===== config.mk =====
export PLATFORM = asap7
export DESIGN_NAME = lcd_text_writer
export DESIGN_NICKNAME = d
export VERILOG_FILES = /design/src/rtl/lcd_text_writer.sv
export SDC_FILE = /design/constraint.sdc
export NUM_CORES = 1
export LEC_CHECK = 0
export BUFFER_PORTS_ARGS = -buffer_cell BUFx2_ASAP7_75t_R
export CAP_MARGIN = 20
export CORE_MARGIN = 2
export CORE_UTILIZATION = 45
export CORNER = WC
export CTS_CLUSTER_DIAMETER = 20
export DETAILED_ROUTE_END_ITERATION = 8
export PLACE_DENSITY = 0.68
export REMOVE_ABC_BUFFERS = 1
export SLEW_MARGIN = 5
export SYNTH_ARGS = -nofsm -noshare
export SYNTH_HDL_FRONTEND = slang
export SYNTH_SLANG_ARGS = --single-unit

===== constraint.sdc =====
# times in ps, capacitances in fF
create_clock -name clk -period 1075 [get_ports clk]
set_input_delay 53.75 -clock clk [delete_from_list [all_inputs] [get_ports clk]]
set_output_delay 53.75 -clock clk [all_outputs]
set_load 1 [all_outputs]

===== src/rtl/lcd_text_writer.sv =====
// Push-button character entry: debounced presses queue ASCII codes in a FIFO,
// and an HD44780-style write FSM prints them with automatic line wrapping.
module lcd_text_writer #(
  parameter int DEBOUNCE_CYCLES = 500000,
  parameter int FIFO_DEPTH      = 16,
  parameter int SETUP_CYCLES    = 3,
  parameter int E_PULSE_CYCLES  = 12,
  parameter int EXEC_CYCLES     = 2500,
  parameter int COLS            = 16,
  parameter int ROWS            = 2
) (
  input  logic       clk,
  input  logic       reset,
  input  logic [7:0] data_btn,
  input  logic       button,
  input  logic       debounce_en,
  output logic       RW_btn_lcd,
  output logic       RS_btn_lcd,
  output logic       E_btn_lcd,
  output logic [7:0] data_btn_lcd,
  output logic       busy,
  output logic       fifo_full,
  output logic       overflow
);

  localparam int AW   = $clog2(FIFO_DEPTH);
  localparam int CNTW = AW + 1;
  localparam int CW   = $clog2(COLS + 1);

  typedef enum logic [1:0] {S_IDLE, S_SETUP, S_PULSE, S_WAIT} state_t;

  logic        sync1_q, sync2_q;
  logic        level_q, level_d, en_q;
  logic [31:0] db_cnt_q, db_cnt_d;
  logic        press_d;
  logic        push_q;
  logic [7:0]  pdata_q;

  logic [7:0]      mem_q [FIFO_DEPTH];
  logic [AW-1:0]   wr_ptr_q, rd_ptr_q;
  logic [CNTW-1:0] count_q;
  logic            full, empty, pop, wr_en, overflow_q;

  state_t      state_q, state_d;
  logic [31:0] cnt_q, cnt_d;
  logic        rs_q, rs_d, cmd_q, cmd_d;
  logic [7:0]  data_q, data_d;
  logic [CW-1:0] col_q, col_d;
  logic        row_q, row_d, row_nx;

  // Accepted level; a change of debounce_en in this cycle masks the edge so
  // switching the filter off cannot fabricate a press.
  always_comb begin
    level_d  = level_q;
    db_cnt_d = '0;
    if (!debounce_en) begin
      level_d = sync2_q;
    end else if (sync2_q != level_q) begin
      if (db_cnt_q == 32'(DEBOUNCE_CYCLES - 1)) level_d = sync2_q;
      else db_cnt_d = db_cnt_q + 32'd1;
    end
    press_d = level_d & ~level_q & (debounce_en == en_q);
  end

  always_ff @(posedge clk) en_q <= debounce_en;

  always_ff @(posedge clk) begin
    if (reset) begin
      sync1_q  <= 1'b0;
      sync2_q  <= 1'b0;
      level_q  <= 1'b0;
      db_cnt_q <= '0;
      push_q   <= 1'b0;
      pdata_q  <= '0;
    end else begin
      sync1_q  <= button;
      sync2_q  <= sync1_q;
      level_q  <= level_d;
      db_cnt_q <= db_cnt_d;
      push_q   <= press_d;
      pdata_q  <= data_btn;
    end
  end

  assign full  = (count_q == CNTW'(FIFO_DEPTH));
  assign empty = (count_q == '0);
  assign wr_en = push_q & (~full | pop);

  always_ff @(posedge clk) begin
    if (wr_en) mem_q[wr_ptr_q] <= pdata_q;
  end

  always_ff @(posedge clk) begin
    if (reset) begin
      wr_ptr_q   <= '0;
      rd_ptr_q   <= '0;
      count_q    <= '0;
      overflow_q <= 1'b0;
    end else begin
      if (wr_en) wr_ptr_q <= wr_ptr_q + AW'(1);
      if (pop)   rd_ptr_q <= rd_ptr_q + AW'(1);
      if (wr_en && !pop)      count_q <= count_q + CNTW'(1);
      else if (!wr_en && pop) count_q <= count_q - CNTW'(1);
      if (push_q && !wr_en) overflow_q <= 1'b1;
    end
  end

  assign row_nx = (ROWS > 1) ? ~row_q : 1'b0;

  always_comb begin
    state_d = state_q;
    cnt_d   = cnt_q;
    rs_d    = rs_q;
    data_d  = data_q;
    cmd_d   = cmd_q;
    col_d   = col_q;
    row_d   = row_q;
    pop     = 1'b0;
    case (state_q)
      S_IDLE: begin
        if (!empty) begin
          pop     = 1'b1;
          data_d  = mem_q[rd_ptr_q];
          rs_d    = 1'b1;
          cmd_d   = 1'b0;
          cnt_d   = '0;
          state_d = S_SETUP;
        end
      end
      S_SETUP: begin
        if (cnt_q == 32'(SETUP_CYCLES - 1)) begin
          cnt_d   = '0;
          state_d = S_PULSE;
        end else cnt_d = cnt_q + 32'd1;
      end
      S_PULSE: begin
        if (cnt_q == 32'(E_PULSE_CYCLES - 1)) begin
          cnt_d   = '0;
          state_d = S_WAIT;
        end else cnt_d = cnt_q + 32'd1;
      end
      S_WAIT: begin
        if (cnt_q == 32'(EXEC_CYCLES - 1)) begin
          cnt_d = '0;
          if (cmd_q) begin
            cmd_d   = 1'b0;
            state_d = S_IDLE;
          end else if (col_q == CW'(COLS - 1)) begin
            // Line full: chain the DDRAM address command without visiting IDLE.
            col_d   = '0;
            row_d   = row_nx;
            rs_d    = 1'b0;
            data_d  = row_nx ? 8'hC0 : 8'h80;
            cmd_d   = 1'b1;
            state_d = S_SETUP;
          end else begin
            col_d   = col_q + CW'(1);
            state_d = S_IDLE;
          end
        end else cnt_d = cnt_q + 32'd1;
      end
      default: state_d = S_IDLE;
    endcase
  end

  always_ff @(posedge clk) begin
    if (reset) begin
      state_q <= S_IDLE;
      cnt_q   <= '0;
      rs_q    <= 1'b0;
      data_q  <= '0;
      cmd_q   <= 1'b0;
      col_q   <= '0;
      row_q   <= 1'b0;
    end else begin
      state_q <= state_d;
      cnt_q   <= cnt_d;
      rs_q    <= rs_d;
      data_q  <= data_d;
      cmd_q   <= cmd_d;
      col_q   <= col_d;
      row_q   <= row_d;
    end
  end

  assign RW_btn_lcd   = 1'b0;
  assign RS_btn_lcd   = rs_q;
  assign data_btn_lcd = data_q;
  assign E_btn_lcd    = (state_q == S_PULSE);
  assign busy         = (state_q != S_IDLE);
  assign fifo_full    = full;
  assign overflow     = overflow_q;

endmodule


# Word-level counts from Yosys, hierarchy flattened

Memory sizes are Yosys's and may differ from the RTL's. A register that Yosys moved wholly into a read port is not among the register bits.
Index checks and enable logic that the tools add are counted.

Memories kept: 1
Input bits: 12
Register bits: 109
Bits in writable memories: 128
Output and inout bits: 14
Word-level logic and storage cells: 109

Eq/ne operators: 17
Reduce and logical (&&, ||, !) cells: 16
Bitwise operators: 10
Add/subtract/negate cells: 7
Mux-type cells: 40

Memory list:

| name  | words | width | read ports | clocked after Yosys merged registers in | wr ports | line | text |
|---|---|---|---|---|---|---|---|
| mem_q | 16    | 8     | 1          | 1                                       | 1        | 39   | `logic [7:0] mem_q [FIFO_DEPTH];` |

Operators with widths:

| kind                  | number |
|---|---|
| $mux 32               | 4 |
| $pmux 32 s4           | 1 |
| $add 32x1->32 const B | 2 |
| $eq 32x12->1 const B  | 1 |
| $eq 32x19->1 const B  | 1 |
| $eq 32x2->1 const B   | 1 |
| $eq 32x4->1 const B   | 1 |
| $mux 8                | 4 |
| $mux 1                | 17 |
| $pmux 8 s2            | 1 |
| $mux 5                | 3 |
| $add 5x1->5 const B   | 2 |
| $ne 2x2->1 const B    | 5 |
| $add 4x1->4 const B   | 2 |
| $mux 2                | 4 |
| $mux 4                | 2 |
| $pmux 2 s4            | 1 |
| $reduce_and 4->1      | 2 |
| $mux 7                | 1 |
| $not 1->1             | 6 |
| $reduce_and 3->1      | 2 |
| $reduce_bool 2->1     | 3 |
| $eq 5x4->1 const B    | 1 |
| $eq 5x5->1 const B    | 1 |
| other kinds (15)      | 22 |

# Longest topological paths before layout

Gate-level depths: netlist (run 1).

Word-level depth: 9
Mapped depth: 12
Depth with buffers taken out: 11

# Worst setup path after synthesis (run 1)

Ideal clock, no wire load.

Path type: flip-flop to flip-flop
From: reg state_q[1]
To: reg count_q[3]
Clock period less this slack: 544.7 ps
Arrival time: 516.6 ps
Stages on the path, launching flop included: 13
Slack: 530.3 ps
Path buffers: 1
Path through: DFFHQNx1 -> BUFx3 -> AND2x2 -> INVx2 -> NOR2x1 -> NOR2x1 -> MAJx2 -> FAx1 -> INVx1 -> AND3x1 -> AO21x1 -> XNOR2x2 -> AND2x2

Longest elaborated chain between the ends: 7

Ends and longest elaborated chain:

| what                        | line | text |
|---|---|---|
| start: declaration          | 44   | `state_t state_q, state_d;` |
| start signal: assignment    | 176  | `state_q <= state_d;` |
| $logic_not 2->1 (*)         | 119  | `case (state_q)` |
| $mux 1 (*)                  | 119  |  |
| $or 1x1->1                  | 87   | `assign wr_en = push_q & (~full \| pop);` |
| $and 1x1->1                 | 87   |  |
| $logic_not 1->1             | 103  | `else if (!wr_en && pop) count_q <= count_q - CNTW'(1);` |
| $logic_and 1x1->1           | 103  |  |
| $reduce_bool 2->1 (no line) | n/a  |  |
| end signal: assignment      | 102  | `if (wr_en && !pop) count_q <= count_q + CNTW'(1);` |
| end signal: assignment      | 103  |  |
| end: declaration            | 41   | `logic [CNTW-1:0] count_q;` |

Mark *: on every way between the ends. The rest lies on a longest branch, timed or not.
A chain may end at the register's enable or synchronous reset.

==> out/metrics.yaml, run 1 <==
cts_setup_buffers: 0
postSynthAreaPerCell_um2: 0.131
cts.sinks: 241
rsz0062_at_grt: "no"
avgViaCountPerCell: 7.24
clk_pin_slew_ps: 23
setup_tns_ps: 0
cts_tree: "built"
max_slew.worst_pin.slew_ps: 262
max-cap-violations: 0
dpl.hpwl_mm: 1.98
p_leak_nw: 2280
yosys_warnings: 1
synth_cell_types: 32
critical_path_class: "reg -> reg"
max_slew_margin_pct: 18.3
ctsLongestPathBuffers: 3
async_flop_share_pct: 0
startpoint_type: "flip-flop"
port_buffers: 24
syn_area_um2: 164
place_congestion: 0.555
fin_nets: 1276
fin_crit_sh_pct: 58.3
final_max_slew_viol_count: 0
stdcell_area_um2: 173
layout_min_cycle_time_ps: 626
totalPowerFinal_mw: 0.539
dieHeight_um: 23.1
syn_inst: 1250
grt_pass1_vias: 9263
outcome: "finished, final reports clean"
grt_use_total_pct: 6.49
fp.dieW_um: 23.1
io_pins: 26
totalWireLength_mm: 2.94
path_common_cell: "OR3x1"
arrival_ps: 763
crit_chain: "BUFx3, OA211x2, OR3x1, AND3x1, OR3x1, AO32x1"
area_delta_synth_final_pct: 5.88
cp_max_fo: 53
hold_start: "data_btn[2]"
setup_violations: 0
ys_seq_area_share_pct: 42.9
slowest_stage: "DFFHQNx3"
slowest_delay_ps: 187
start_util_pct: 45.6
antennaDiodeCount: 0
crit_family: "flip-flops"
place_area_um2: 163
power_density_nw_per_um2: 3110
skew_ps: 12.3
drive_gt1_share_pct: 35.5
h-tree-depth: 1
num_vias: 10300
core_area_um2: 359
ys_seq_elements: 241
root_buffer: "BUFx4"
crit_buf_inv: 1
setup.worst_path.end_class: "flip-flop"
grt_start_max_net_pins: 54
drc: 0
overflow: 0
wl_per_cell_um: 2.06
ant_nets: 0
required_ps: 1212
vdd_ir_drop_max_v: 0.00126
post_cts_resized: 0
clock_latency_ps: 150
die-area_um2: 532
drt_iter0_drc: 271
rows: 70
finalHoldViolCount: 0
cts_made_buffers: 30
cts_hold_buf: 35
first_pass_iters: 3
clock.fmax_ghz: 1.60
grt_first_pass_wirelength_mm: 4.61
synthFlopType: "DFFHQNx1"
hold_class: "in -> reg"
stage by stage:
stage | std cells | utilization, % | worst slack (ps) | hold WS (ps)
after floorplan | 1159 | - | 78.4 | 37.7
after global placement | 1331 | 45.4 | 471 | 70.1
after detailed placement | 1331 | 45.4 | 463 | 70.3
after CTS | 1420 | 48.1 | 461 | 1.69
after global routing | 1425 | 48.2 | 431 | 1.02
final | 1425 | 48.2 | 449 | 12.2
flip-flops by register name, indices dropped and copies added, names as in the netlist, named ones only:
signal,flops
cmd_q,1
sync2_q,1
RS_btn_lcd,1
state_q,2
overflow,1
level_q,1
sync1_q,1
push_q,1
en_q,1
mem_q,128
col_q,5
count_q,5
rd_ptr_q,4
db_cnt_q,32
pdata_q,8
wr_ptr_q,4
cnt_q,32
data_btn_lcd,8
row_q,1
cells in the mapped netlist, drive strengths merged (3+ instances only):
cell    instances  area, um2
AND2          132       11.5
XNOR2           8       1.28
OR4            21       2.14
OR2            48       4.20
NAND2         138       12.1
XOR2           17       2.73
OR5            11       1.28
NOR2           23       2.01
OR3            67       5.86
BUF            91       7.06
DFFHQN        241       70.3
AND5            3      0.350
OA211          66       7.70
AND3           63       5.51
AND4           12       1.22
OA21           52       5.31
AOI21          93       10.8
INV            89       3.91
OAI21          31       3.62
AO32            7      0.816
AO21           27       2.36
per-layer routing:
metal  up-vias  share of wire (%)  global-route usage (%)  wire [um]
M1        4220                  -                       -          -
M2        5679                 42                    15.4       1250
M3         354                 49                    13.4       1440
M4          61                6.2                    1.37        182
M5           0                2.3                    1.17         68
M6           0                  0                       0          0
M7           -                  0                       0          0
worst min-delay path, cell delays in order:
cell and delay, ps:
BUFx2 23, BUFx2 26, BUFx2 26, AND2x2 27, BUFx2 26
worst paths after layout:
kind | end | slack, ps | depth (start not counted)
min | pdata_q[2] | 12 | 5
min reg2reg | sync2_q | 67 | 1
max reg2reg | data_btn_lcd[6] | 449 | 6
max | data_btn_lcd[6] | 449 | 6
area by class of cell:
class / count / area, um2
Sequential cell: 241 / 70.3
Multi-Input combinational cell: 828 / 82.4
Tie cell: 1 / 0.0437
Fill cell: 1752 / 186
Tap cell: 140 / 4.08
Timing Repair Buffer: 72 / 5.26
Inverter: 89 / 3.92
Clock buffer: 54 / 7.28
cells by family after synthesis:
kind of cell	after synthesis	share of synthesized area, %
simple gates	520	28.4
compound gates	281	19.3
flops	241	42.9
buf+inv	180	6.70
xor+xnor	25	2.45
fa+ha+maj	2	0.205
other cells	1	0.0267
cells in the final DEF (no fill, tap or decap), drive strengths merged:
cell and n:
OR4 21, AND4 12, OR3 67, OA21 52
OR5 11, AND3 63, AO21 27, AND5 3
NAND3 2, AO31 1, AO221 1, AO32 7
XNOR2 8, BUF 126, OA211 66, AOI21 93
INV 89, XOR2 17, TIELO 1, NAND2 138
AO22 1, DFFHQN 241, OR2 48, NOR2 23
AND2 132, AOI211 2, FA 1, OAI21 31
MAJ 1
power breakdown:
| part | leakage [nW] | switching, mW | total (mW) | internal [mW] |
|---|---|---|---|---|
| clock | 128 | 0.0720 | 0.167 | 0.0948 |
| sequential | 690 | 0.0152 | 0.243 | 0.227 |
| combinational | 1470 | 0.0591 | 0.130 | 0.0690 |
| total | 2280 | 0.146 | 0.539 | 0.391 |
Power figures use the tool's default switching activity.
==> inputs of run 2 (changes only) <==
Clock period 1075 ps to 600 ps, I/O delays scaled along.
==> run 2 against run 1 <==
Power rose by 80%; critical path type unchanged; die area did not move; sequential cell count did not move; highest routed layer unchanged; first-iteration DRC count rose by 8.9%; sequential power rose by 74%; worst hold slack improved by 4.3 ps; critical endpoint is now count_q[3].
==> out/metrics.yaml, run 2 (same netlist as run 1, synthesis figures left out) <==
clock.fmax_ghz: 1.78  # was 1.60 GHz
stdcell_area_um2: 175  # was 173 um2
layout_min_cycle_time_ps: 562  # was 626 ps
grt_use_total_pct: 6.53  # was 6.49%
skew_ps: 13.3  # was 12.3 ps
place_area_um2: 165  # was 163 um2
cts_made_buffers: 30  # unchanged
ctsLongestPathBuffers: 3  # unchanged
final_max_slew_viol_count: 0  # unchanged
layout_commonest_cell: "DFFHQNx1"  # unchanged
fill_cells: 1770  # was 1752
cts_tree: "built"  # unchanged
antennaDiodeCount: 0  # unchanged
area_delta_synth_final_pct: 7.04  # was 5.88%
required_ps: 725  # was 1212 ps
hold_class: "in -> reg"  # unchanged
io_pins: 26  # unchanged
grt_first_pass_wirelength_mm: 4.74  # was 4.61 mm
fin_crit_sh_pct: 93.7  # was 58.3%
critical_path_class: "reg -> reg"  # unchanged
grt_pass1_vias: 9648  # was 9263
drt_iter0_drc: 295  # was 271
fp.dieW_um: 23.1  # unchanged
cp_max_fo: 7  # was 53
finalHoldViolCount: 0  # unchanged
drc: 0  # unchanged
first_pass_iters: 4  # was 3
root_buffer: "BUFx4"  # unchanged
startpoint_type: "flip-flop"  # unchanged
grt_start_max_net_pins: 59  # was 54
max-cap-violations: 0  # unchanged
max_slew_margin_pct: 21.3  # was 18.3%
port_buffers: 24  # unchanged
clock_latency_ps: 148  # was 150 ps
post_cts_resized: 0  # unchanged
core_area_um2: 359  # unchanged
p_leak_nw: 2330  # was 2280 nW
num_vias: 10500  # was 10.3k
die-area_um2: 532  # unchanged
largest_reg_flops: 128  # unchanged
outcome: "finished, final reports clean"  # unchanged
slowest_stage: "DFFHQNx1"  # was DFFHQNx3
h-tree-depth: 1  # unchanged
totalWireLength_mm: 2.92  # was 2.94 mm
start_util_pct: 45.6  # unchanged
dpl.hpwl_mm: 1.98  # about the same
place_congestion: 0.553  # was 0.555
max_slew.worst_pin.slew_ps: 252  # was 262 ps
top_register: "mem_q"  # unchanged
rows: 70  # unchanged
ant_nets: 0  # unchanged
mostFrequentLayoutCells: "DFFHQNx1 (239), NAND2x1 (138), AND2x2 (132), BUFx2 (104), AOI21x1 (93)"  # was DFFHQNx1 (239), NAND2x1 (138), AND2x2 (132), AOI21x1 (93)
drive_gt1_share_pct: 36.6  # was 35.5%
finalHoldWorstSlack_ps: 16.6  # was 12.2 ps
power_density_nw_per_um2: 5540  # was 3110 nW/um2
arrival_ps: 687  # was 763 ps
slowest_delay_ps: 99  # was 187 ps
wl_per_cell_um: 2.02  # was 2.06 um
crit_family: "simple AND/OR/NAND/NOR gates"  # was flip-flops
totalPowerFinal_mw: 0.971  # was 0.539 mW
setup.worst_path.end_class: "flip-flop"  # unchanged
clk_pin_slew_ps: 23  # about the same
crit_chain: "AND2x2, INVx2, NOR2x1, NOR2x1, MAJx2, FAx1, INVx1, AND3x1, AO21x1, XNOR2x2, AND2x2"  # was BUFx3, OA211x2, OR3x1, AND3x1, OR3x1, AO32x1
avgViaCountPerCell: 7.26  # was 7.24
dieHeight_um: 23.1  # unchanged
crit_buf_inv: 2  # was 1
top_regs: "mem_q (128), cnt_q (32), db_cnt_q (32)"  # unchanged
setup_violations: 0  # unchanged
rsz0062_at_grt: "no"  # unchanged
vdd_ir_drop_max_v: 0.00181  # was 0.00126 V
overflow: 0  # unchanged
cts.sinks: 241  # unchanged
fin_nets: 1298  # was 1276
==> run 2: final timing paths <==
check,startpoint,slack [ps],cells past startpoint,end
max reg2reg,state_q[0],38,11,count_q[3]
min reg2reg,mem_q[6][1],77,1,mem_q[6][1]
max,state_q[0],38,11,count_q[3]
min,data_btn[2],17,6,pdata_q[2]
==> run 2: layout make-up <==
class,count,area (um2),share of cell area (%)
repair buffers,94,7.16,4.09
clock inverters,1,0.0729,0.0416
flip-flops and latches,241,70.3,40.1
inverters,89,3.92,2.24
clock buffers,53,7.20,4.11
multi-input cells,828,82.4,47.0
well taps,140,4.08,2.33
tie cells,1,0.0437,0.0250
==> run 2: metal layers <==
| layer | routed length, um | GRT usage (%) |
|---|---|---|
| M4 | 175 | 1.19 |
| M6 | 0 | 0 |
| M7 | 0 | 0 |
| M3 | 1410 | 13.4 |
| M2 | 1260 | 15.8 |
| M5 | 64 | 1.07 |
==> run 2: what timing repair did <==
action | 4_1_cts | 5_1_grt
hold endpoints to repair | 16 | 0
setup buffers | 0 | 0
hold buffers | 46 | 0
==> run 2: tightest hold or removal path, delay by kind of cell <==
| kind | cells | cell delay (ps) |
|---|---|---|
| AND/OR/NAND/NOR | 1 | 28 |
| buffers and inverters | 5 | 128 |
==> run 2: per-stage QoR <==
step / setup slack [ps] / util [%] / setup TNS [ps] / cells
after detailed placement: 35.8 / 45.8 / 0 / 1347
after CTS: 37.1 / 48.8 / 0 / 1447
after global routing: 5.29 / 48.8 / 0 / 1447
after floorplan: -397 / - / -3059 / 1159
after global placement: 41.8 / 45.8 / 0 / 1347
final: 38.0 / 48.8 / 0 / 1447
==> run 2: power breakdown <==
| group | switching, mW | internal, mW | total [mW] |
|---|---|---|---|
| sequential | 0.0170 | 0.406 | 0.424 |
| combinational | 0.120 | 0.127 | 0.249 |
| clock | 0.129 | 0.169 | 0.298 |
| total | 0.266 | 0.703 | 0.971 |
==> inputs of run 3 (changes only) <==
Settings changed: PLACE_DENSITY 0.68 to 0.7.
Clock period 600 ps to 514 ps, I/O delays scaled along.
==> run 3 against run 2 <==
Final cell count rose by 3.5%; worst hold slack got worse by 6.6 ps; sequential power rose by 16%; largest power group unchanged; highest routed layer unchanged.
==> out/metrics.yaml, run 3 (same netlist as run 1, synthesis figures left out) <==
required_ps: 644  # was 725 ps
layout_commonest_cell: "DFFHQNx1"  # unchanged
hold-path-endpoint: "pdata_q[3]"  # was pdata_q[2]
cp_max_fo: 4  # was 7
rrSetupSlack_ps: 21  # was 38 ps
p_int_mw: 0.876  # was 0.703 mW
clock.fmax_ghz: 2.03  # was 1.78 GHz
pre_cts_slack_ps: 1.40  # was 35.8 ps
max_slew_margin_pct: 18.0  # was 21.3%
p_leak_nw: 2450  # was 2330 nW
root_buffer: "BUFx4"  # unchanged
grt_pass1_vias: 9925  # was 9648
dp_cells: 1389  # was 1347
startpoint_type: "flip-flop"  # unchanged
grt_use_total_pct: 6.63  # was 6.53%
finalHoldWorstSlack_ps: 10.0  # was 16.6 ps
fin_nets: 1347  # was 1298
max-cap-violations: 0  # unchanged
power.switching_mw: 0.323  # was 0.266 mW
grt_first_pass_wirelength_mm: 4.79  # was 4.74 mm
fp.dieW_um: 23.1  # unchanged
top_regs: "mem_q (128), cnt_q (32), db_cnt_q (32)"  # unchanged
overflow: 0  # unchanged
rsz0062_at_grt: "no"  # unchanged
drive_gt1_share_pct: 39.0  # was 36.6%
setup.worst_path.end_class: "flip-flop"  # unchanged
cts_tree: "built"  # unchanged
first_pass_iters: 4  # unchanged
port_buffers: 24  # unchanged
r2r_start: "cnt_q[15]"  # was state_q[0]
pwr-share-seq_pct: 41.0  # was 43.7%
finalHoldViolCount: 0  # unchanged
comb_power_share_pct: 25.6  # about the same
h-tree-depth: 1  # unchanged
totalWireLength_mm: 2.96  # was 2.92 mm
start_util_pct: 45.6  # unchanged
area_delta_synth_final_pct: 10.3  # was 7.04%
skew_ps: 14.6  # was 13.3 ps
arrival_ps: 622  # was 687 ps
stdcell_area_um2: 181  # was 175 um2
power_density_nw_per_um2: 6660  # was 5540 nW/um2
critical_path_class: "reg -> reg"  # unchanged
num_vias: 10600  # was 10.5k
antennaDiodeCount: 0  # unchanged
routed-wl-m4_um: 189  # was 175 um
wl_m2_mm: 1.24  # was 1.26 mm
rows: 70  # unchanged
top_register: "mem_q"  # unchanged
ff2ff_path_depth: 6  # was 11
cts.sinks: 241  # unchanged
place_congestion: 0.564  # was 0.553
cts_made_buffers: 30  # unchanged
die-area_um2: 532  # unchanged
pwr-share-clk_pct: 33.4  # was 30.7%
drt_iter0_drc: 209  # was 295
fin_crit_sh_pct: 95.9  # was 93.7%
dpl.hpwl_mm: 2.07  # was 1.98 mm
clock_latency_ps: 150  # was 148 ps
setup_tns_ps: 0  # unchanged
ant_nets: 0  # unchanged
mostFrequentLayoutCells: "DFFHQNx1 (239), NAND2x1 (138), AND2x2 (132), BUFx2 (129), AOI21x1 (93)"  # was DFFHQNx1 (239), NAND2x1 (138), AND2x2 (132), BUFx2 (104), AOI21x1 (93)
setup_violations: 0  # unchanged
largest_reg_flops: 128  # unchanged
outcome: "finished, final reports clean"  # unchanged
grt_start_max_net_pins: 44  # was 59
core_area_um2: 359  # unchanged
clk_pin_slew_ps: 24  # was 23 ps
m3WireLength_mm: 1.48  # was 1.41 mm
ctsLongestPathBuffers: 3  # unchanged
avgViaCountPerCell: 7.09  # was 7.26
worst_slack_ps: 21.3  # was 38.0 ps
final_max_slew_viol_count: 0  # unchanged
io_pins: 26  # unchanged
swShare_pct: 26.9  # was 27.4%
dieHeight_um: 23.1  # unchanged
hold_start: "data_btn[3]"  # was data_btn[2]
fin_cells: 1498  # was 1447
reg2reg_to: "cnt_q[23]"  # was count_q[3]
drc: 0  # unchanged
layout_min_cycle_time_ps: 493  # was 562 ps
hold-path-cell-count: 6  # unchanged
vdd_ir_drop_max_v: 0.00256  # was 0.00181 V
place_area_um2: 168  # was 165 um2
hold_class: "in -> reg"  # unchanged
max_slew.worst_pin.slew_ps: 263  # was 252 ps
wl_per_cell_um: 1.98  # was 2.02 um
-- run 3: cell types whose count changed in the layout (fill, tap and decap cells not counted) --
cell / delta
BUFx24: +1
OR3x1: -1
BUFx6f: +3
BUFx3: +11
OR3x2: +1
BUFx4f: +8
BUFx5: -1
BUFx10: +4
BUFx2: +25
-- run 3: what timing repair did --
action	CTS	global route
setup endpoints to repair	0	3
gates resized for setup	0	1
hold buffers	46	3
setup buffers	0	4
endpoints found under the hold margin	34	3
-- run 3: layer usage --
metal / up-vias / global-route usage (%) / share of wire (%)
M1: 4365 / - / -
M2: 5863 / 15.6 / 42
M3: 337 / 13.9 / 50
M4: 59 / 1.27 / 6.4
M5: 0 / 1.20 / 2.0
M6: 0 / 0 / 0
M7: - / 0 / 0
-- run 3: how the worst max path moves through the flow --
stage	startpoint	to	slack, ps	cells after the start
2_1_floorplan	flip-flop	data_btn_lcd[6]	-483	6
3_3_place_gp	count_q[3]	count_q[3]	8	10
3_5_place_dp	count_q[3]	count_q[3]	1	10
4_1_cts	count_q[3]	count_q[3]	6	10
5_1_grt	state_q[0]	count_q[3]	5	11
6_report	cnt_q[15]	cnt_q[23]	21	6
-- run 3: critical path, cell delays in order, from the launching register on --
cell,delay (ps)
DFFHQNx1,99
OR5x1,87
OR4x1,67
OR5x1,74
OR3x1,60
XOR2x2,56
AND2x2,28
-- run 3: per-stage QoR --
step,total power [mW],util (%)
3_5_place_dp,0.810,46.7
2_1_floorplan,0.748,-
3_3_place_gp,0.809,46.7
6_report,1.20,50.2
4_1_cts,1.21,50.1
5_1_grt,1.24,50.2
-- run 3: layout make-up --
| type | count | area, um2 |
|---|---|---|
| clock buffer | 55 | 8.59 |
| clock inverter | 1 | 0.0729 |
| fill | 1815 | 179 |
| inverter | 89 | 3.92 |
| multi-input combinational | 828 | 82.4 |
| sequential | 241 | 70.3 |
| tap | 140 | 4.08 |
| tie | 1 | 0.0437 |
| timing repair buffer | 143 | 11.1 |
-- run 3: power groups by stage --
stage	logic, mW	registers, mW	clock network [mW]
2_1_floorplan	0.218	0.530	0
3_3_place_gp	0.302	0.507	0
3_5_place_dp	0.302	0.508	0
4_1_cts	0.308	0.493	0.407
5_1_grt	0.324	0.494	0.423
6_report	0.308	0.493	0.401
